[src/rtl/field_pkg.sv]
// Shared definitions for the playfield blocks: cell encodings, LFSR seed
// and the rebuild sequencer states.
package field_pkg;

  localparam logic [1:0] CELL_EMPTY = 2'b00;
  localparam logic [1:0] CELL_SNAKE = 2'b01;
  localparam logic [1:0] CELL_APPLE = 2'b10;
  localparam logic [1:0] CELL_BLOCK = 2'b11;

  localparam logic [15:0] LFSR_SEED = 16'hACE1;

  typedef enum logic [2:0] {
    IDLE,
    CLEAR,
    PAINT,
    COUNT,
    PLACE,
    FIN
  } state_t;

endpackage

[src/rtl/lfsr16.sv]
// Free-running 16-bit Fibonacci LFSR (taps 16,14,13,11), usable by any
// game block that needs a cheap pseudo-random source.
module lfsr16
  import field_pkg::*;
(
  input  logic        clk,
  input  logic        rst,
  output logic [15:0] out
);

  logic [15:0] lfsr_q;
  logic [15:0] lfsr_d;

  // Shift left and feed back the XOR of the tapped bits.
  always_comb begin
    lfsr_d = {lfsr_q[14:0], lfsr_q[15] ^ lfsr_q[13] ^ lfsr_q[12] ^ lfsr_q[10]};
  end

  // State register, advances every cycle.
  always_ff @(posedge clk) begin
    if (rst) lfsr_q <= LFSR_SEED;
    else     lfsr_q <= lfsr_d;
  end

  assign out = lfsr_q;

endmodule

[src/rtl/field_builder.sv]
// Rebuilds the snake playfield cell map on each step: clears, paints the
// snake, counts empty cells and tops apples back up to N_APPLES.
module field_builder
  import field_pkg::*;
#(
  parameter int SIZE_X   = 10,
  parameter int SIZE_Y   = 10,
  parameter int MAX_LEN  = SIZE_X * SIZE_Y,
  parameter int N_APPLES = 1,
  parameter int RETRIES  = 4
) (
  input  logic                                 clk,
  input  logic                                 rst,
  input  logic                                 step,
  input  logic [15:0]                          length,
  input  logic [MAX_LEN*16-1:0]                snake_xy,
  input  logic [SIZE_X*SIZE_Y-1:0]             block_map,
  output logic [2*SIZE_X*SIZE_Y-1:0]           field,
  output logic [$clog2(SIZE_X*SIZE_Y+1)-1:0]   empty_cells,
  output logic [3:0]                           apples,
  output logic                                 busy,
  output logic                                 done,
  output logic                                 ate,
  output logic                                 full
);

  localparam int CELLS = SIZE_X * SIZE_Y;
  localparam int CW    = $clog2(CELLS + 1);
  localparam int FW    = $clog2(2 * CELLS);
  localparam int XW    = $clog2(MAX_LEN * 16);

  state_t              state_q, state_d;
  logic [2*CELLS-1:0]  field_q, field_d, reset_field;
  logic [CW-1:0]       empty_q, empty_d;
  logic [CW-1:0]       scan_q, scan_d;
  logic [CW-1:0]       ptr_q, ptr_d;
  logic [3:0]          apples_q, apples_d;
  logic [15:0]         seg_q, seg_d;
  logic [7:0]          retry_q, retry_d;
  logic                scan_mode_q, scan_mode_d;
  logic                ate_flag_q, ate_flag_d;
  logic                full_q, full_d;

  logic [15:0]         lfsr_out;
  logic [15:0]         len_eff;
  logic [15:0]         seg_xy;
  logic [7:0]          seg_x, seg_y;
  logic                seg_valid;
  logic [CW+7:0]       cell_idx;
  logic [CW-1:0]       rand_idx, place_idx;
  logic [FW-1:0]       paint_pos, count_pos, place_pos;

  lfsr16 u_lfsr (
    .clk (clk),
    .rst (rst),
    .out (lfsr_out)
  );

  // Remainder of v by CELLS using restoring shift-and-subtract.
  function automatic logic [CW-1:0] mod_cells(input logic [15:0] v);
    logic [31:0] rem;
    rem = {16'd0, v};
    for (int k = 15; k >= 0; k--) begin
      if (rem >= (32'(CELLS) << k)) rem = rem - (32'(CELLS) << k);
    end
    return CW'(rem);
  endfunction

  // Field pattern after reset: only wall cells are marked.
  always_comb begin
    reset_field = '0;
    for (int k = 0; k < CELLS; k++) begin
      if (block_map[k]) reset_field[2*k +: 2] = CELL_BLOCK;
    end
  end

  // Address generation for the painted segment, the counted cell and the
  // candidate apple cell.
  always_comb begin
    len_eff   = (length > 16'(MAX_LEN)) ? 16'(MAX_LEN) : length;
    seg_xy    = snake_xy[XW'({16'd0, seg_q} << 4) +: 16];
    seg_x     = seg_xy[7:0];
    seg_y     = seg_xy[15:8];
    seg_valid = (32'(seg_x) < 32'(SIZE_X)) && (32'(seg_y) < 32'(SIZE_Y));
    cell_idx  = (CW+8)'(seg_y) * (CW+8)'(SIZE_X) + (CW+8)'(seg_x);
    paint_pos = FW'({cell_idx, 1'b0});
    count_pos = FW'({scan_q, 1'b0});
    rand_idx  = mod_cells(lfsr_out);
    place_idx = scan_mode_q ? ptr_q : rand_idx;
    place_pos = FW'({place_idx, 1'b0});
  end

  // Sequencer next-state and datapath updates for each rebuild phase.
  always_comb begin
    state_d     = state_q;
    field_d     = field_q;
    empty_d     = empty_q;
    scan_d      = scan_q;
    ptr_d       = ptr_q;
    apples_d    = apples_q;
    seg_d       = seg_q;
    retry_d     = retry_q;
    scan_mode_d = scan_mode_q;
    ate_flag_d  = ate_flag_q;
    full_d      = full_q;
    case (state_q)
      IDLE: begin
        if (step) state_d = CLEAR;
      end
      CLEAR: begin
        for (int k = 0; k < CELLS; k++) begin
          if (field_q[2*k +: 2] != CELL_APPLE)
            field_d[2*k +: 2] = block_map[k] ? CELL_BLOCK : CELL_EMPTY;
        end
        empty_d     = '0;
        scan_d      = '0;
        seg_d       = '0;
        retry_d     = '0;
        scan_mode_d = 1'b0;
        ate_flag_d  = 1'b0;
        full_d      = 1'b0;
        state_d     = (len_eff == 16'd0) ? COUNT : PAINT;
      end
      PAINT: begin
        if (seg_valid) begin
          if (field_q[paint_pos +: 2] == CELL_APPLE) begin
            apples_d = apples_q - 4'd1;
            if (seg_q == 16'd0) ate_flag_d = 1'b1;
          end
          field_d[paint_pos +: 2] = CELL_SNAKE;
        end
        if (seg_q + 16'd1 >= len_eff) state_d = COUNT;
        else                          seg_d   = seg_q + 16'd1;
      end
      COUNT: begin
        if (field_q[count_pos +: 2] == CELL_EMPTY) empty_d = empty_q + CW'(1);
        if (scan_q == CW'(CELLS - 1))
          state_d = (apples_q >= 4'(N_APPLES)) ? FIN : PLACE;
        else
          scan_d = scan_q + CW'(1);
      end
      PLACE: begin
        if (apples_q >= 4'(N_APPLES)) begin
          state_d = FIN;
        end else if (empty_q == '0) begin
          full_d  = 1'b1;
          state_d = FIN;
        end else if (field_q[place_pos +: 2] == CELL_EMPTY) begin
          field_d[place_pos +: 2] = CELL_APPLE;
          apples_d    = apples_q + 4'd1;
          empty_d     = empty_q - CW'(1);
          retry_d     = '0;
          scan_mode_d = 1'b0;
        end else if (scan_mode_q) begin
          ptr_d = (ptr_q == CW'(CELLS - 1)) ? '0 : ptr_q + CW'(1);
        end else if (retry_q + 8'd1 >= 8'(RETRIES)) begin
          scan_mode_d = 1'b1;
          ptr_d       = (rand_idx == CW'(CELLS - 1)) ? '0 : rand_idx + CW'(1);
        end else begin
          retry_d = retry_q + 8'd1;
        end
      end
      FIN: begin
        state_d = step ? CLEAR : IDLE;
      end
      default: state_d = IDLE;
    endcase
  end

  // State registers with synchronous reset back to the wall-only field.
  always_ff @(posedge clk) begin
    if (rst) begin
      state_q     <= IDLE;
      field_q     <= reset_field;
      empty_q     <= '0;
      scan_q      <= '0;
      ptr_q       <= '0;
      apples_q    <= '0;
      seg_q       <= '0;
      retry_q     <= '0;
      scan_mode_q <= 1'b0;
      ate_flag_q  <= 1'b0;
      full_q      <= 1'b0;
    end else begin
      state_q     <= state_d;
      field_q     <= field_d;
      empty_q     <= empty_d;
      scan_q      <= scan_d;
      ptr_q       <= ptr_d;
      apples_q    <= apples_d;
      seg_q       <= seg_d;
      retry_q     <= retry_d;
      scan_mode_q <= scan_mode_d;
      ate_flag_q  <= ate_flag_d;
      full_q      <= full_d;
    end
  end

  assign field       = field_q;
  assign empty_cells = empty_q;
  assign apples      = apples_q;
  assign busy        = (state_q != IDLE) && (state_q != FIN);
  assign done        = (state_q == FIN);
  assign ate         = (state_q == FIN) && ate_flag_q;
  assign full        = full_q;

endmodule
[config.mk]
export PLATFORM = ihp-sg13g2
export DESIGN_NAME = field_builder
export DESIGN_NICKNAME = d
export VERILOG_FILES = /design/src/rtl/field_pkg.sv /design/src/rtl/lfsr16.sv /design/src/rtl/field_builder.sv
export SDC_FILE = /design/constraint.sdc
export NUM_CORES = 2
export LEC_CHECK = 0
export ABC_AREA = 1
export BUFFER_PORTS_ARGS = -buffer_cell sg13g2_buf_4
export CAP_MARGIN = 20
export CORE_AREA = 30 30 631 634
export CTS_BUF_LIST = sg13g2_buf_4 sg13g2_buf_8
export DETAILED_ROUTE_END_ITERATION = 10
export DIE_AREA = 0 0 661 664
export SLEW_MARGIN = 5
export SYNTH_ARGS = -nofsm -noshare
export SYNTH_HDL_FRONTEND = slang
export SYNTH_HIERARCHICAL = 1
export SYNTH_SLANG_ARGS = --single-unit
[constraint.sdc]
create_clock -name clk -period 5.35 [get_ports clk]
set_input_delay 1.07 -clock clk [delete_from_list [all_inputs] [get_ports clk]]
set_output_delay 1.07 -clock clk [all_outputs]
set_load 0.03 [all_outputs]
After elaboration in Yosys (flattened, before gate mapping). Cells that the tools add are included.

Register bits: 271. Word-level logic and storage cells: 788.

Mux-type cells: 267. Shift operators: 8. Bitwise gates (word level): 6. Add/sub/neg operators: 22. Order comparisons: 16. $mul: 1. Equality and inequality tests: 230. Reduce and logical (&&, ||, !) cells: 127.

Operator list (count): $shiftx 1600x12->16 (1); $mux 200 (5); $reduce_and 6->1 (101); $pmux 200 s3 (1); $shiftx 200x9->2 (3); $bwmux 200 (2); $mux 2 (200); $shift 2x10->200 const A (2); $shiftx 2x10->200 const A (2); $ne 3x3->1 const B (108); $mux 32 (9); $ne 2x2->1 const B (113); $mux 7 (11); $mux 8 (5); $ge 32x10->1 const B (1); $ge 32x11->1 const B (1); $ge 32x12->1 const B (1); $ge 32x13->1 const B (1); $ge 32x14->1 const B (1); $ge 32x15->1 const B (1); $ge 32x7->1 const B (1); $ge 32x8->1 const B (1); $ge 32x9->1 const B (1); $logic_not 16->1 (2); other kinds (54) (103).

Longest topological paths before layout.
Depth after elaboration: 29. Gate-level depth with buffers: 82. Mapped depth without buffers: 71.

Modules after synthesis. The synthesis kept the hierarchy.

By module, submodules not included: field_builder (instances 1, area an instance 68460.9 µm², cells an instance 6619); lfsr16 (instances 1, area an instance 1152.1 µm², cells an instance 56).

Worst setup path before layout. No wires, ideal clock.

Path type: reg-to-reg. Start point: register u_lfsr.lfsr_q[12], in the netlist u_lfsr/out[12]. End point: register field_q[95], in the netlist field[95]. Buffers on the path: 14. Data required time: 5.232 ns. Setup time: 0.118 ns. Path slack: 0.027 ns. Cell stages (with the launch flop): 77. Arrival: 5.205 ns. Cell sequence: dfrbpq_1 -> buf_1 -> buf_8 -> inv_8 -> nand2_1 -> nand3_1 -> buf_4 -> nand3_1 -> nand3_1 -> nand2_2 -> nand3_1 -> buf_2 -> nand2_2 -> nand2_1 -> nand2_1 -> nand2_2 -> nand2_2 -> nand3_1 -> [41 not listed] -> nor2_2 -> buf_8 -> nand3_1 -> buf_4 -> nand2_2 -> nand2_2 -> buf_4 -> nor2_2 -> buf_8 -> buf_16 -> nand2_2 -> nand2_1 -> nand2_2 -> nand2_1 -> nand2_1 -> nand2_1 -> nand3_1 -> nand2_1.

Longest elaborated chain between the ends: 29. Elaborated cells on any way between the ends: 44. Classes of those cells: add/sub (11); order compare (10); eq/ne (1); shift (3); mux (17); reduce/logical (2).

Ends and longest elaborated chain: start, declared (line lfsr16.sv:11) `logic [15:0] lfsr_q;`; start signal, assigned (line lfsr16.sv:22) `else lfsr_q <= lfsr_d;`; $sub 16x16->17 / $ge 16x16->1 (equally long branches) (line field_builder.sv:64) `if (rem >= (32'(CELLS) << k)) rem = rem - (32'(CELLS) << k);`; $mux 32 (*) (line field_builder.sv:64); $sub 32x15->32 / $ge 32x15->1 (equally long branches) (line field_builder.sv:64); $mux 32 (*) (line field_builder.sv:64); $sub 32x14->32 / $ge 32x14->1 (equally long branches) (line field_builder.sv:64); $mux 32 (*) (line field_builder.sv:64); $sub 32x13->32 / $ge 32x13->1 (equally long branches) (line field_builder.sv:64); $mux 32 (*) (line field_builder.sv:64); [13 not listed]; $neg 8->10 (line field_builder.sv:149) `field_d[place_pos +: 2] = CELL_APPLE;`; $shiftx 2x10->200 / $shift 2x10->200 (equally long branches) (line field_builder.sv:149); $bwmux 200 (line field_builder.sv:149); $mux 200 (line field_builder.sv:148) `end else if (field_q[place_pos +: 2] == CELL_EMPTY) begin`; $mux 200 (line field_builder.sv:145) `end else if (empty_q == '0) begin`; $mux 200 (line field_builder.sv:143) `if (apples_q >= 4'(N_APPLES)) begin`; $pmux 200 s3 (line field_builder.sv:106) `case (state_q)`; $mux 200 (line field_builder.sv:172) `if (rst) begin`; end signal, assigned (line field_builder.sv:174) `field_q <= reset_field;`; end signal, assigned (line field_builder.sv:186) `field_q <= field_d;`; end, declared (line field_builder.sv:33) `logic [2*CELLS-1:0] field_q, field_d, reset_field;`.

Mark *: on every way between the ends. The rest lies on a longest branch, timed or not. The select of a mux whose other input is x is not followed. A chain may end at the register's enable or synchronous reset.

Worst setup path in the final report.
Start point: register u_lfsr.lfsr_q[12], in the netlist u_lfsr/out[12]. End point: register field_q[57], in the netlist field[57].

The elaborated chain is that of the path after synthesis.

==> run summary <==
length of the first detailed-routing pass in iterations: 5
Metal2 WL: 198300 µm
DRC violation total after the first TritonRoute iteration: 6669
Final Routed Wirelength: 516600 µm
setup ws final: -375.5 ps
most frequent cells in the layout: sg13g2_buf_4 (1998), sg13g2_nand2_1 (1322), sg13g2_buf_1 (872), sg13g2_a22oi_1 (722), sg13g2_nand3_1 (630)
CP Launch Type: register
minimum clock period after layout: 5725 ps
overflow left after global routing: 0
buffers added on ports: 1933
initial antenna violation count: 62
data arrival time of the critical path: 5960 ps
setup_tns: -66880 ps
cell with the most instances on the worst path: sg13g2_nand2_2
Hold Violations, Final: 0
register clock-pin slew on the reported worst setup and hold paths: 40 ps
Metal4 WL post-DR: 51960 µm
worst slew slack as a fraction of its limit: 70.19%
Critical Path End Type: register
num ports: 1934
clock tree buffer depth: 3
Max Transition Viols Final: 0
cell type with the largest total area after synthesis: sg13g2_dfrbpq_1
vias in the first global route: 58780
worst path required time: 5590 ps
number of distinct library cells after synthesis: 35
max cap viols: 0
maximum frequency from static timing analysis: 0.1747 GHz
cell with the largest stage delay on the worst path: sg13g2_dfrbpq_2
Synth top area share: 19.07%
Mapped Area: 69640 µm²
number of nets with antenna violations after routing: 0
setup repair after global routing missed its margin: true
hold_buf cts: 0
largest net degree at the start of global routing: 9
Area Overhead vs Synth: 53.55%
Die Outline Area: 438900 µm²
max-fanout violation count: 1
final net count: 11060
synthesized instance count: 6675
root buf cell: sg13g2_buf_8
Via density: 6.703
sequential-to-total area share from yosys stat: 19.07%
Setup CP Type: register to register
vias after detailed routing: 62890
clock network latency to the later pin of the worst-skew pair: 350 ps
number of register bits inferred by synthesis: 271
Synth area leaders: sg13g2_dfrbpq_1 (19%), sg13g2_nand2_1 (16%), sg13g2_a22oi_1 (11%), sg13g2_nand3_1 (8.2%), sg13g2_o21ai_1 (7.2%)
routed wl Metal3: 256300 µm
worst slew pin tran: 747.5 ps
type of the tightest min-delay check: register to register
CORE AREA: 360900 µm²
DRC violation count after routing: 0
most common library cell in the layout ignoring fill and taps: sg13g2_buf_4
total number of yosys warnings: 4
RD Place Congestion: 0.7275
number of clock buffers inserted by TritonCTS: 44
site row count: 159
clock sink count: 271
CTS tree: done
share of final-layout standard cells stronger than drive strength 1: 28.64%
detailed placement HPWL: 466000 µm
per-cell routed wire length: 55.05 µm
number of H-tree levels: 3
outcome: complete, but fails checks
count of filler cells inserted in the layout: 25550
Initial Utilization: 19.30%
Avg Inst Size Synth: 10.43 µm²
Die W: 661 µm
prevailing post-synth register cell: sg13g2_dfrbpq_1
skew final: 26.21 ps
Tapcell Cnt: 0
cell depth of the worst hold path: 2
maximum fanout count along the critical path: 8
r2r worst-path depth: 67
die height: 664 µm
share of the clock period used by the worst path after layout: 107.0%
biggest cell delay along the critical path: 220 ps
violated checks: fanout limit, setup timing
wire length of the first global-routing pass: 650600 µm
Overall Global Routing Usage: 14.43%
Final Setup Violations: 227
-- cell families after synthesis --
kind of cell,Yosys count,share of synthesized area (%)
simple gates,3211,37.90
flops,271,19.07
other cells,2,0.02085
buf+inv,1200,13.36
xor+xnor,52,1.084
compound gates,1939,28.56
-- area by class of cell --
cell class | instances | area (µm²) | share of cell area [%]
diodes | 39 | 212.3 | 0.1985
clock buffers | 49 | 1156 | 1.081
clock inverters | 4 | 30.84 | 0.02884
inverters | 430 | 2420 | 2.263
multi-input cells | 5202 | 47940 | 44.83
flip-flops and latches | 271 | 13280 | 12.42
tie cells | 271 | 1967 | 1.839
repair buffers | 3117 | 39930 | 37.34
-- final timing paths --
path / endpoint / slack [ps] / from
setup / recovery: field[57] / -380 / u_lfsr/out[12]
hold / removal: retry_q[7] / 290 / retry_q[7]
setup reg to reg: field[57] / -380 / u_lfsr/out[12]
hold reg to reg: retry_q[7] / 290 / retry_q[7]
-- per-layer routing --
metal	global-route usage, %	up-vias	share of wire, %
Metal1	-	28340	-
Metal2	28.59	29890	38
Metal3	25.89	4251	50
Metal4	2.518	404	10
Metal5	0.9909	-	1.9
-- sequential cells by signal, indices dropped and copies added (netlist names) --
signal and flops:
retry_q 8, seg_q 16, u_lfsr/out 16, empty_cells 7
ate_flag_q 1, full 1, scan_mode_q 1, state_q 3
field 200, ptr_q 7, apples 4, scan_q 7
-- metrics by stage --
step	instance area, µm²	util, %	hold slack [ps]	worst slack (ps)	std cells
2_1_floorplan	71590	-	253.2	27.42	6944
4_1_cts	105200	29.14	290.2	-102.2	9308
3_5_place_dp	102400	28.38	281.1	-507.2	9206
6_report	106900	29.63	291.9	-375.5	9383
5_1_grt	106900	29.62	309.1	-867.0	9377
3_3_place_gp	102400	28.38	275.1	-283.9	9203
-- worst max-delay path, delay by kind of cell, from the launching register on --
family	cells	cell delay, ps
buffers and inverters	10	820
flip-flops	1	220
AND/OR/NAND/NOR	52	3960
AO/OA/AOI/OAI	5	610
-- Yosys cell counts, drive strengths merged, types with 21 or more instances --
master     n
o21ai    553
nor3     122
nor4      21
inv      430
nand4     81
nor2     412
nand3b    49
a21oi    452
dfrbpq   271
nand3    630
and2      35
xnor2     43
a22oi    722
buf      770
a21o      81
nand2   1608
nand2b    97
nor2b    123
a221oi   131
-- what timing repair did --
| item | CTS | global route |
|---|---|---|
| cloned | 0 | 0 |
| pin swaps | 50 | 105 |
| setup endpoints to repair | 228 | 228 |
| setup buffers | 50 | 39 |
| gates resized for setup | 155 | 231 |
Power is left out: the tool's default activity adds up to more than one toggle a clock period on the data nets, which glitch-free logic cannot reach.
